`src/rtl/relm_div_seq.sv`:
```
`default_nettype none
// ============================================================================
// Module   : relm_div_seq
// Brief    : Iterative radix-4 restoring integer divider with quotient and
//            remainder, signed/unsigned modes, divide-by-zero flag and an
//            early-exit path when the dividend magnitude is below the divisor.
// Revision : 1.0 - initial release
// ============================================================================
module relm_div_seq #(
    parameter int WD    = 32,
    parameter int EARLY = 1
) (
    input  logic          clk,
    input  logic          rst,
    input  logic          start_in,
    input  logic          signed_in,
    input  logic [WD-1:0] n_in,
    input  logic [WD-1:0] d_in,
    output logic          busy_out,
    output logic          valid_out,
    output logic [WD-1:0] q_out,
    output logic [WD-1:0] r_out,
    output logic          dz_out
);

    localparam int CW = (WD / 2 > 1) ? $clog2(WD / 2) : 1;
    localparam logic [CW-1:0] COUNT_INIT = CW'(WD / 2 - 1);

    typedef enum logic [1:0] {
        S_IDLE = 2'd0,
        S_RUN  = 2'd1,
        S_FIX  = 2'd2
    } state_t;

    state_t        state;
    logic          sign_n;
    logic          sign_d;
    logic          sgn_mode;
    logic          dz_flag;
    logic          early_flag;
    logic [CW-1:0] count;
    logic [WD-1:0] num;
    logic [WD+1:0] rem;
    logic [WD-1:0] quo;
    logic [WD-1:0] dabs;
    logic [WD+1:0] d3;
    logic [WD-1:0] n_orig;

    logic [WD-1:0] n_abs;
    logic [WD-1:0] d_abs;
    logic          early_hit;
    logic [WD+1:0] rs;
    logic [WD+1:0] d1;
    logic [WD+1:0] d2;
    logic [WD+1:0] rem_next;
    logic [1:0]    digit;
    logic [WD-1:0] q_fix;
    logic [WD-1:0] r_fix;

    // Operand magnitudes; the most negative value negates to itself, which is
    // exactly 2^(WD-1) when read as unsigned.
    assign n_abs = (signed_in && n_in[WD-1]) ? -n_in : n_in;
    assign d_abs = (signed_in && d_in[WD-1]) ? -d_in : d_in;

    generate
        if (EARLY != 0) begin : g_early
            assign early_hit = (n_abs < d_abs);
        end else begin : g_no_early
            assign early_hit = 1'b0;
        end
    endgenerate

    // Partial remainder shifted by one radix-4 digit; rem stays below |d|, so
    // its top bits are always zero and the shift cannot overflow.
    assign rs = (rem << 2) | {{WD{1'b0}}, num[WD-1:WD-2]};
    assign d1 = {2'b00, dabs};
    assign d2 = {1'b0, dabs, 1'b0};

    // Pick the largest multiple of |d| that fits and form the quotient digit.
    always_comb begin
        digit    = 2'd0;
        rem_next = rs;
        if (rs >= d3) begin
            digit    = 2'd3;
            rem_next = rs - d3;
        end else if (rs >= d2) begin
            digit    = 2'd2;
            rem_next = rs - d2;
        end else if (rs >= d1) begin
            digit    = 2'd1;
            rem_next = rs - d1;
        end
    end

    // Sign fix-up: quotient truncates toward zero, remainder follows dividend.
    assign q_fix = (sgn_mode && (sign_n ^ sign_d)) ? -quo : quo;
    assign r_fix = (sgn_mode && sign_n) ? -rem[WD-1:0] : rem[WD-1:0];

    // Control FSM, datapath registers and registered outputs.
    always_ff @(posedge clk or posedge rst) begin
        if (rst) begin
            state      <= S_IDLE;
            sign_n     <= 1'b0;
            sign_d     <= 1'b0;
            sgn_mode   <= 1'b0;
            dz_flag    <= 1'b0;
            early_flag <= 1'b0;
            count      <= '0;
            num        <= '0;
            rem        <= '0;
            quo        <= '0;
            dabs       <= '0;
            d3         <= '0;
            n_orig     <= '0;
            busy_out   <= 1'b0;
            valid_out  <= 1'b0;
            q_out      <= '0;
            r_out      <= '0;
            dz_out     <= 1'b0;
        end else begin
            case (state)
                S_IDLE: begin
                    valid_out <= 1'b0;
                    if (start_in) begin
                        sign_n     <= signed_in & n_in[WD-1];
                        sign_d     <= signed_in & d_in[WD-1];
                        sgn_mode   <= signed_in;
                        dz_flag    <= (d_in == '0);
                        early_flag <= early_hit;
                        count      <= COUNT_INIT;
                        num        <= n_abs;
                        rem        <= '0;
                        quo        <= '0;
                        dabs       <= d_abs;
                        d3         <= {2'b00, d_abs} + {1'b0, d_abs, 1'b0};
                        n_orig     <= n_in;
                        dz_out     <= 1'b0;
                        busy_out   <= 1'b1;
                        state      <= ((d_in == '0) || early_hit) ? S_FIX : S_RUN;
                    end
                end
                S_RUN: begin
                    rem   <= rem_next;
                    num   <= num << 2;
                    quo   <= {quo[WD-3:0], digit};
                    count <= count - CW'(1);
                    if (count == '0) begin
                        state <= S_FIX;
                    end
                end
                S_FIX: begin
                    if (dz_flag) begin
                        q_out  <= '1;
                        r_out  <= n_orig;
                        dz_out <= 1'b1;
                    end else if (early_flag) begin
                        q_out  <= '0;
                        r_out  <= n_orig;
                        dz_out <= 1'b0;
                    end else begin
                        q_out  <= q_fix;
                        r_out  <= r_fix;
                        dz_out <= 1'b0;
                    end
                    valid_out <= 1'b1;
                    busy_out  <= 1'b0;
                    state     <= S_IDLE;
                end
                default: begin
                    state     <= S_IDLE;
                    busy_out  <= 1'b0;
                    valid_out <= 1'b0;
                end
            endcase
        end
    end

endmodule
`default_nettype wire

```
`config.mk`:
```
export PLATFORM = asap7
export DESIGN_NAME = relm_div_seq
export DESIGN_NICKNAME = d
export VERILOG_FILES = /design/src/rtl/relm_div_seq.sv
export SDC_FILE = /design/constraint.sdc
export NUM_CORES = 1
export LEC_CHECK = 0
export BUFFER_PORTS_ARGS = -buffer_cell BUFx3_ASAP7_75t_R
export CAP_MARGIN = 20
export CORE_MARGIN = 1
export CORE_UTILIZATION = 25
export CORNER = TC
export CTS_BUF_LIST = BUFx16f_ASAP7_75t_R
export CTS_CLUSTER_DIAMETER = 25
export CTS_CLUSTER_SIZE = 10
export DETAILED_ROUTE_END_ITERATION = 8
export GPL_TIMING_DRIVEN = 0
export PLACE_DENSITY = 0.46
export SYNTH_ARGS = -nofsm -noshare
export SYNTH_HDL_FRONTEND = slang
export SYNTH_SLANG_ARGS = --single-unit
```
`constraint.sdc`:
```
# times in ps, capacitances in fF
create_clock -name clk -period 940 [get_ports clk]
set_clock_uncertainty 10 [all_clocks]
set_input_delay 141 -clock clk [delete_from_list [all_inputs] [get_ports clk]]
set_output_delay 141 -clock clk [all_outputs]
set_load 3 [all_outputs]
```
==> results of run 1 <==
-- cell usage in the layout (no fill, tap or decap), types with 11 or more instances in the layout --
cell	Yosys	final
BUFx2	192	192
AND3x1	92	92
AO21x1	271	271
AO221x1	18	18
AOI22x1	12	12
OA21x2	196	196
BUFx3	2	130
INVx1	211	211
DFFASRHQNx1	271	271
MAJx2	74	74
OA31x2	19	19
NAND2x1	169	169
OA211x2	73	73
AND2x2	165	165
OR4x1	29	29
AO222x2	11	11
AO32x1	69	69
AND5x1	11	11
XNOR2x2	338	338
AND4x1	35	35
TIEHIx1	1	271
AOI211x1	16	16
OAI21x1	36	36
OR2x2	59	59
NOR2x1	69	69
OAI22x1	41	41
AOI21x1	51	51
AO22x1	31	31
OA22x2	11	11
OR3x1	63	63
XOR2x2	70	70
BUFx16f	0	31
OR5x1	11	11
OA222x2	19	19
-- report_power, final --
part	switching [mW]	total (mW)	internal (mW)	leakage [nW]
clock	0.154	0.381	0.228	16.4
combinational	1.22	2.45	1.23	243
sequential	0.129	0.677	0.548	47.8
-- metrics by stage --
stage / TNS, ps / cells / setup WS (ps) / cell area [µm²]
after floorplan: 0 / 3041 / 40.2 / 381
after global placement: -64605 / 3525 / -274 / 403
after detailed placement: 0 / 3530 / 216 / 405
after CTS: 0 / 3564 / 219 / 416
after global routing: 0 / 3564 / 191 / 416
final: 0 / 3564 / 195 / 416
-- flip-flops by register name (all words and copies together) (netlist names) --
signal and flops:
d3 33, dz_out 1, r_out 32, quo 32
num 32, dz_flag 1, dabs 32, busy_out 1
sgn_mode 1, rem 32, valid_out 1, sign_n 1
count 4, sign_d 1, early_flag 1, n_orig 32
state 2, q_out 32
-- path summary, 6_finish.rpt --
path / end / cells past startpoint
min: num[8]$_DFFE_PP0P_ / 1
min reg2reg: num[8]$_DFFE_PP0P_ / 1
max: rem[1]$_DFFE_PP0P_ / 18
min in group asynchronous: r_out[31]$_DFFE_PP0P_ / 2
max reg2reg: rem[1]$_DFFE_PP0P_ / 18
max in group asynchronous: d3[8]$_DFFE_PP0P_ / 4
-- cell type report --
cell class	count	area share (%)
Timing Repair Buffer	133	3.22
Sequential cell	271	24.7
Multi-Input combinational cell	2091	58.4
Tap cell	356	2.50
Clock buffer	31	2.39
Clock inverter	3	0.193
Buffer	197	3.51
Tie cell	271	2.85
Inverter	211	2.23
-- logic make-up after synthesis --
family,count (synthesis),synth area share (%)
AOI/OAI and AO/OA,889,27.5
xor gates and xnor gates,414,18.0
adders and majority gates,78,2.85
buffers and inverters,408,6.45
DFF,271,27.8
other,1,0.0118
and+or+nand+nor,710,17.3
-- critical path: cells and delay by family, from the launching register on --
family	cells	cell delay (ps)
DFF	1	92
AOI/OAI and AO/OA	9	307
adders and majority gates	2	57
buffers and inverters	4	148
and+or+nand+nor	3	105
-- layer usage --
layer  share of wire (%)  vias up
M2                    45    17800
M5                   2.6        0
M6                     0        0
M3                    45     1512
M7                     0        -
M4                   8.0      160
M1                     -    10300
==> key figures, run 1 <==
Run status
  • Status: finished clean

Die
  • Initial Utilization: 25.1%
  • DIE HEIGHT: 40.4 µm
  • I/O pin count: 135
  • Die area: 1640 µm²
  • Core Area: 1470 µm²
  • # rows: 142
  • Die width: 40.4 µm

Global routing
  • M4 usage: 2.38%
  • Gr ovfl total: 0
  • Busiest grt layer: M2
  • Pin count of the biggest net entering global routing: 52
  • M3 Usage GRT: 17.2%
  • First-pass GRT wire length: 17.8 mm
  • Number of global-route vias before repair: 24.5k
  • GRT Overall Usage: 9.24%
  • M2 Use GR: 24.2%

Critical path
  • Worst R2R Start: dabs[0]$_DFFE_PP0P_
  • Crit path kind: reg2reg
  • Beginning of the critical path: dabs[0]$_DFFE_PP0P_
  • Ordered list of cells on the worst path: INVx1, AND2x2, FAx1, INVx1, MAJx2, AO221x1, NAND2x1, AO21x1, AO211x2, AO21x1, AO21x1, BUFx2, BUFx2, NAND2x1, OA21x2, OA211x2, AO21x1, AO32x1
  • Critical Path AT: 811 ps
  • CP endpoint kind: flop
  • Critical Path Max Stage Delay: 92 ps
  • Critical Path RT: 1006 ps
  • Crit-path max FO: 10
  • Worst path most repeated cell: AO21x1
  • Worst path slowest cell: DFFASRHQNx1
  • Reg2Reg Setup Slack: 195 ps
  • CP startpoint kind: flop

STA
  • Hold Vio Cnt, Final: 0
  • Final critical-path share of the clock period: 79.2%
  • Post-route minimum period: 745 ps
  • Slew headroom: 53.8%
  • Final setup fails: 0
  • Worst-Margin Slew: 148 ps
  • Unrepaired setup endpoints after global routing: no
  • Max Fclk: 1.34 GHz
  • Max Slew Vio Count: 0
  • WHS: 46.2 ps

Clocking
  • Maximum clock path buffer count: 3
  • CTS tree: built
  • Clk Latency, worst-skew pair: 86 ps
  • CTS buffer count: 31
  • CTS H-tree depth: 1
  • Clock transition at path regs: 12 ps
  • # Post-CTS Setup Buffers: 0
  • CTS hold repair buffers: 0
  • CTS root buf: BUFx16f
  • Clk sink count: 271
  • Post_cts resized: 0

Finish
  • Fillers: 6923
  • Area Overhead vs Synth: 12.5%
  • N_diodes: 0
  • Multi-input gate area: 243 µm²
  • Register area: 103 µm²
  • Nets@finish: 3279
  • Share of cells above drive strength 1: 44.0%
  • Util after Layout: 28.2%

Synthesis
  • Async SR Flop Fraction: 100%
  • Syn_area_per_cell: 0.133 µm²
  • Yosys warns: 1
  • Ys flop type: DFFASRHQNx1
  • Top-count cell post-synth: XNOR2x2
  • Cells after Synth: 2771
  • Sequential share of the synthesized area: 27.8%
  • Synth area leader: DFFASRHQNx1
  • Cell variety after synth: 45
  • Synth Register Bits: 271
  • Synth top area cells: DFFASRHQNx1, XNOR2x2, AO21x1
  • Mapped cell area: 369 µm²
  • Yosys top cell area share: 27.8%
  • Synth cell count leaders: XNOR2x2, AO21x1, DFFASRHQNx1

Power
  • PD cells: 8450 nW/µm²
  • VDD IR-drop max: 2.59 mV
  • Power, Total: 3.51 mW
  • LEAKAGE: 307 nW

Routing
  • Via count: 29.7k
  • Residual DRC: 0
  • DRT Wirelength: 13.0 mm
  • Final ANT Viol Nets: 0
  • WL/cell: 3.65 µm
  • Routed wl M3: 5.81 mm
  • First-pass iteration count of the detailed router: 4
  • Via-per-instance ratio: 8.34
  • Initial DRC count: 693
  • M4 wire length: 1.04 mm
  • WL M2: 5.82 mm

Run
  • Max Cap Viol: 0

Placement
  • Routability cong.: 0.636
  • Detail Placement HPWL: 10.5 mm
  • Buffers on Ports: 128

Worst hold path
  • Hold Startpoint: num[8]$_DFFE_PP0P_
  • HP Class: reg2reg
Note: power is estimated with default switching activity, not from simulation.
==> run 2, diff against run 1 <==
Settings changed: PLACE_DENSITY 0.46 to 0.47.
Clock period 940 ps to 650 ps, I/O delays scaled along.
==> run 2 against run 1 <==
Effect of this change: via count is 1.3% higher; largest cell class unchanged; critical endpoint is now rem[24]$_DFFE_PP0P_; global-route usage is 0.12 points higher; non-clock buffer count is 1 higher; fmax is 15% higher; sequential cell count stayed put; final cell count hardly changed; count of clock-buffer cells in the layout stayed put.
==> key figures, run 2 (same netlist as run 1, synthesis figures left out) <==
Run status
  • Status: finished clean

Run
  • Max Cap Viol: 0 (unchanged)

Critical path
  • CP startpoint kind: flop
  • Critical Path AT: 709 ps (-102 ps)
  • CP endpoint kind: flop
  • Crit path kind: reg2reg
  • Critical Path RT: 711 ps (-294 ps)
  • Crit-path max FO: 10 (unchanged)

Power
  • Internal: 2.91 mW (+45%)
  • Sw power: 2.19 mW (+45%)
  • Sw Share: 43.0% (+0.076 points)
  • Gate power share: 70.1% (+0.2 points)
  • Sequential share of power: 19.2% (about the same)
  • VDD IR-drop max: 4.20 mV (+62%)
  • LEAKAGE: 307 nW (-0.16%)
  • PD cells: 12300 nW/µm² (+45%)
  • Clock share of power: 10.7% (-0.2 points)

Worst hold path
  • HP Class: in2async

Routing
  • Via count: 30.1k (+1.3%)
  • Residual DRC: 0 (unchanged)
  • Final ANT Viol Nets: 0 (unchanged)
  • Initial DRC count: 586 (-15%)
  • First-pass iteration count of the detailed router: 7 (+3)
  • DRT Wirelength: 13.2 mm (+1.6%)
  • WL/cell: 3.71 µm (+1.6%)
  • Via-per-instance ratio: 8.45 (+1.3%)

Placement
  • Buffers on Ports: 128 (unchanged)
  • Routability cong.: 0.616 (-3.1%)
  • Post-placement cell count: 3528 (-0.057%)
  • Place WS: -53.9 ps (-270 ps)
  • Detail Placement HPWL: 10.5 mm (about the same)

Clocking
  • Clk sink count: 271 (unchanged)
  • Maximum clock path buffer count: 3 (unchanged)
  • CTS buffer count: 31 (unchanged)
  • CTS tree: built
  • Clk Latency, worst-skew pair: 87 ps (about the same)
  • CTS H-tree depth: 1 (unchanged)
  • CTS root buf: BUFx16f
  • CTS hold repair buffers: 0 (unchanged)
  • Clock transition at path regs: 11 ps (about the same)

Global routing
  • Pin count of the biggest net entering global routing: 86 (+65%)
  • Number of global-route vias before repair: 24.5k (+0.098%)
  • First-pass GRT wire length: 18.0 mm (+0.91%)
  • Gr ovfl total: 0 (unchanged)
  • GRT Overall Usage: 9.36% (+0.12 points)

Finish
  • Most frequent cells in the layout: XNOR2x2, DFFASRHQNx1, TIEHIx1, AO21x1, INVx1
  • Commonest non-fill, non-tap cell in the layout: XNOR2x2
  • Max reg flops: 33 (unchanged)
  • Nets@finish: 3280 (+0.030%)
  • N_diodes: 0 (unchanged)
  • Area Overhead vs Synth: 12.4%
  • Util after Layout: 28.2% (-0.033 points)
  • Top reg by flops: d3
  • Share of cells above drive strength 1: 44.3% (+0.30 points)
  • Layout Cells excl Fill: 3565 (+0.028%)

Die
  • Core Area: 1470 µm² (unchanged)
  • DIE HEIGHT: 40.4 µm (unchanged)
  • # rows: 142 (unchanged)
  • I/O pin count: 135 (unchanged)
  • Die area: 1640 µm² (unchanged)
  • Initial Utilization: 25.1% (unchanged)
  • Die width: 40.4 µm (unchanged)

STA
  • Slew headroom: 26.5% (-27 points)
  • Max Slew Vio Count: 0 (unchanged)
  • Setup slack after layout: 2.37 ps (-193 ps)
  • Max Fclk: 1.54 GHz (+15%)
  • Unrepaired setup endpoints after global routing: no
  • Setup total negative slack: 0 ps (unchanged)
  • Final setup fails: 0 (unchanged)
  • Hold Vio Cnt, Final: 0 (unchanged)
  • Final critical-path share of the clock period: 99.6% (+20 points)
  • Post-route minimum period: 648 ps (-97.1 ps)
  • Worst-Margin Slew: 235 ps (+87.5 ps)
==> run 2: cell types whose count changed in the layout (fill, tap and decap cells not counted), sizes merged <==
cell | previous run | this run
BUF | 361 | 362
CKINVDC | 2 | 1
INV | 212 | 213
==> run 2: timing repair <==
action,CTS,global route
setup buffers,3,0
setup endpoints to repair,32,22
endpoints found under the hold margin,0,0
resized for setup,8,11
==> run 2: worst paths after layout <==
path                                     startpoint                     to  slack, ps  cells past startpoint
worst max-delay path             rem[4]$_DFFE_PP0P_    rem[24]$_DFFE_PP0P_          2                     14
worst min-delay path                            rst  r_out[21]$_DFFE_PP0P_         12                      2
worst max register to register   rem[4]$_DFFE_PP0P_    rem[24]$_DFFE_PP0P_          2                     14
worst min register to register  num[11]$_DFFE_PP0P_    num[11]$_DFFE_PP0P_         46                      1
max in group asynchronous                       rst    dabs[4]$_DFFE_PP0P_        420                      4
min in group clk                            n_in[4]  n_orig[4]$_DFFE_PP0P_         30                      2
==> run 2: layer usage <==
metal  vias to the layer above  wire length [µm]  global-route usage, %
M1                       10300                 -                      -
M2                       17900              5730                   24.2
M3                        1746              6010                   17.9
M4                         174              1150                   2.31
M5                           5               311                   1.34
M6                           0                14                      0
M7                           -                 0                      0
==> run 2: stage by stage <==
step                      hold slack (ps)  power [mW]  area (µm²)
final                                11.8        5.10         415
after global routing                 7.81        5.26         415
after CTS                            7.77        5.08         415
after detailed placement             46.4        4.52         404
after global placement               46.8        4.52         403
after floorplan                      43.8        3.87         381
==> run 2: critical path, cell delays in order (launching register included) <==
cell and delay [ps]:
DFFASRHQNx1 53, BUFx2 38, INVx1 49, AO22x1 41
AO32x1 36, OAI21x1 16, AO21x1 24, AND2x2 28
AO22x1 45, OAI21x1 51, BUFx2 57, BUFx2 54
AO21x1 28, XNOR2x2 35, AO222x2 41
==> run 2: layout make-up <==
cell class | count | area (µm²)
clock inverters | 3 | 0.510
multi-input cells | 2091 | 243
well taps | 356 | 10.4
inverters | 211 | 9.37
clock buffers | 31 | 9.94
flip-flops and latches | 271 | 103
fillers | 6916 | 1060
repair buffers | 134 | 12.8
tie cells | 271 | 11.9
plain buffers | 197 | 14.8
==> run 2: power groups by stage <==
stage	clock network, mW	logic [mW]	registers (mW)
after floorplan	0	2.92	0.951
after CTS	0.550	3.55	0.978
after detailed placement	0	3.53	0.990
after global routing	0.571	3.70	0.992
after global placement	0	3.52	0.996
final	0.545	3.58	0.978
==> run 3, diff against run 2 <==
Settings changed: CORE_MARGIN 1 to 2.
==> run 3 against run 2 <==
Effect of this change: fmax is 0.27% higher; combinational power hardly changed; critical path depth is 4 higher; non-clock buffer count is 6 higher; total power hardly changed; worst hold slack worse by 5.7 ps; design area is 0.19% higher; sequential power is 1% lower; die area is 10% higher.
==> key figures, run 3 (same netlist as run 1, synthesis figures left out) <==
Die
  • Die area: 1800 µm² (+10%)
  • Initial Utilization: 25.3% (+0.21 points)
  • DIE HEIGHT: 42.4 µm (+4.9%)
  • Die width: 42.4 µm (+4.9%)
  • # rows: 141 (-0.70%)
  • I/O pin count: 135 (unchanged)
  • Core Area: 1460 µm² (-0.84%)

Critical path
  • Crit-path max FO: 10 (unchanged)
  • Critical Path RT: 695 ps (-17 ps)
  • CP endpoint kind: flop
  • Worst path slowest cell: DFFASRHQNx1
  • Critical Path Max Stage Delay: 58 ps (about the same)
  • CP startpoint kind: flop
  • Crit path kind: reg2reg
  • Ordered list of cells on the worst path: INVx1, AND2x2, FAx1, INVx1, MAJx2, AO221x1, NAND2x1, AO21x2, AO211x2, AO21x1, AO21x1, BUFx2, BUFx3, NOR2x1, OR3x1, AO21x1, OA22x2, OAI22x1
  • Reg2Reg Setup Slack: 4 ps (+2 ps)
  • Worst path most repeated cell: AO21x1
  • Critical Path AT: 690 ps (-19 ps)

Finish
  • Layout Cells excl Fill: 3568 (+0.084%)
  • Most frequent cells in the layout: XNOR2x2, DFFASRHQNx1, TIEHIx1, AO21x1, INVx1
  • Max reg flops: 33 (unchanged)
  • Area Overhead vs Synth: 12.6%
  • Multi-input gate area: 243 µm² (about the same)
  • Top reg by flops: d3
  • Nets@finish: 3286 (+0.18%)
  • Fillers: 6762 (-2.2%)
  • Register area: 103 µm² (unchanged)
  • Fin area: 416 µm² (+0.19%)
  • Commonest non-fill, non-tap cell in the layout: XNOR2x2
  • N_diodes: 0 (unchanged)
  • Share of cells above drive strength 1: 44.4% (+0.073 points)

Routing
  • Via-per-instance ratio: 8.31 (-1.6%)
  • Routed wl M3: 5.97 mm (-0.67%)
  • DRT Wirelength: 13.1 mm (-0.80%)
  • Initial DRC count: 637 (+8.7%)
  • Via count: 29.7k (-1.5%)
  • M4 wire length: 1.19 mm (+3.0%)
  • WL/cell: 3.68 µm (-0.89%)
  • First-pass iteration count of the detailed router: 4 (-3)
  • Residual DRC: 0 (unchanged)
  • Final ANT Viol Nets: 0 (unchanged)
  • WL M2: 5.69 mm (-0.61%)

Global routing
  • First-pass GRT wire length: 18.0 mm (-0.14%)
  • M3 Usage GRT: 15.9% (-1.9 points)
  • M4 usage: 2.38% (+0.076 points)
  • GRT Overall Usage: 8.34% (-1.0 points)
  • Gr ovfl total: 0 (unchanged)
  • Pin count of the biggest net entering global routing: 74 (-14%)
  • Busiest grt layer: M2
  • Number of global-route vias before repair: 24.7k (+0.49%)
  • M2 Use GR: 21.3% (-3.0 points)

STA
  • Max Fclk: 1.55 GHz (+0.27%)
  • Slew headroom: 30.8% (+4.4 points)
  • Setup slack after layout: 4.11 ps (+1.74 ps)
  • Max Slew Vio Count: 0 (unchanged)
  • Unrepaired setup endpoints after global routing: yes
  • Post-route minimum period: 646 ps (-1.74 ps)
  • Hold Vio Cnt, Final: 0 (unchanged)
  • WHS: 6.14 ps (-5.69 ps)
  • Final critical-path share of the clock period: 99.4% (-0.27 points)
  • Final setup fails: 0 (unchanged)
  • Worst-Margin Slew: 221 ps (-14.1 ps)
  • Setup total negative slack: 0 ps (unchanged)

Clocking
  • CTS buffer count: 31 (unchanged)
  • CTS hold repair buffers: 0 (unchanged)
  • CTS H-tree depth: 1 (unchanged)
  • CTS root buf: BUFx16f
  • Maximum clock path buffer count: 3 (unchanged)
  • Clk sink count: 271 (unchanged)
  • Clk Latency, worst-skew pair: 91 ps (+4 ps)
  • Clock transition at path regs: 12 ps (about the same)
  • CTS tree: built

Power
  • LEAKAGE: 308 nW (+0.37%)
  • Sw power: 2.18 mW (-0.42%)
  • PD cells: 12200 nW/µm² (-0.24%)
  • Sequential share of power: 19.0% (-0.2 points)
  • VDD IR-drop max: 3.77 mV (-10%)
  • Gate power share: 70.2% (about the same)
  • Sw Share: 42.8% (-0.15 points)
  • Clock share of power: 10.8% (about the same)
  • Internal: 2.91 mW (+0.22%)

Placement
  • Post-placement cell count: 3525 (-0.085%)
  • Routability cong.: 0.611 (-0.73%)
  • Buffers on Ports: 128 (unchanged)
  • Cell Area, Placed: 404 µm² (about the same)
  • Place WS: -45.7 ps (+8.16 ps)
  • Detail Placement HPWL: 10.5 mm (about the same)

Run
  • Max Cap Viol: 0 (unchanged)

Worst hold path
  • HP Class: in2async

Run status
  • Status: finished clean
run 3: path summary, 6_finish.rpt:
path,cells after the start,end,from
max in group asynchronous,4,num[3]$_DFFE_PP0P_,rst
min reg2reg,1,num[5]$_DFFE_PP0P_,num[5]$_DFFE_PP0P_
max reg2reg,18,rem[18]$_DFFE_PP0P_,dabs[0]$_DFFE_PP0P_
min in group clk,2,n_orig[29]$_DFFE_PP0P_,n_in[29]
max,18,rem[18]$_DFFE_PP0P_,dabs[0]$_DFFE_PP0P_
min,2,r_out[17]$_DFFE_PP0P_,rst
run 3: power groups by stage:
stage          registers [mW]  clock network (mW)  logic [mW]
2_1_floorplan           0.951                   0        2.92
3_3_place_gp            0.990                   0        3.52
3_5_place_dp            0.984                   0        3.52
4_1_cts                 0.969               0.556        3.55
5_1_grt                 0.982               0.576        3.71
6_report                0.968               0.550        3.58
run 3: repair_timing:
| action | CTS | global route |
|---|---|---|
| resized for setup | 6 | 7 |
| setup endpoints to repair | 28 | 21 |
| setup buffers | 6 | 3 |
run 3: stage by stage:
step / total power [mW] / util [%]
2_1_floorplan: 3.87 / -
3_5_place_dp: 4.51 / 27.7
5_1_grt: 5.27 / 28.5
4_1_cts: 5.08 / 28.5
3_3_place_gp: 4.51 / 27.6
6_report: 5.10 / 28.5
run 3: metal layers:
metal / vias to the layer above / share of wire (%)
M6: 0 / 0
M3: 1634 / 46
M1: 10300 / -
M2: 17600 / 43
M7: - / 0
M4: 147 / 9.1
M5: 2 / 2.0
run 3: critical path, delay by kind of cell (launching register included):
family	cells	cell delay [ps]
DFF	1	58
and+or+nand+nor	4	127
adders and majority gates	2	56
AOI/OAI and AO/OA	8	231
buffers and inverters	4	120
run 3: cell type report:
class,count,area share [%]
Inverter,211,2.26
Timing Repair Buffer,140,3.24
Clock buffer,31,2.39
Sequential cell,271,24.7
Clock inverter,3,0.193
Multi-Input combinational cell,2091,58.4
Buffer,197,3.53
Tap cell,353,2.47
Tie cell,271,2.85
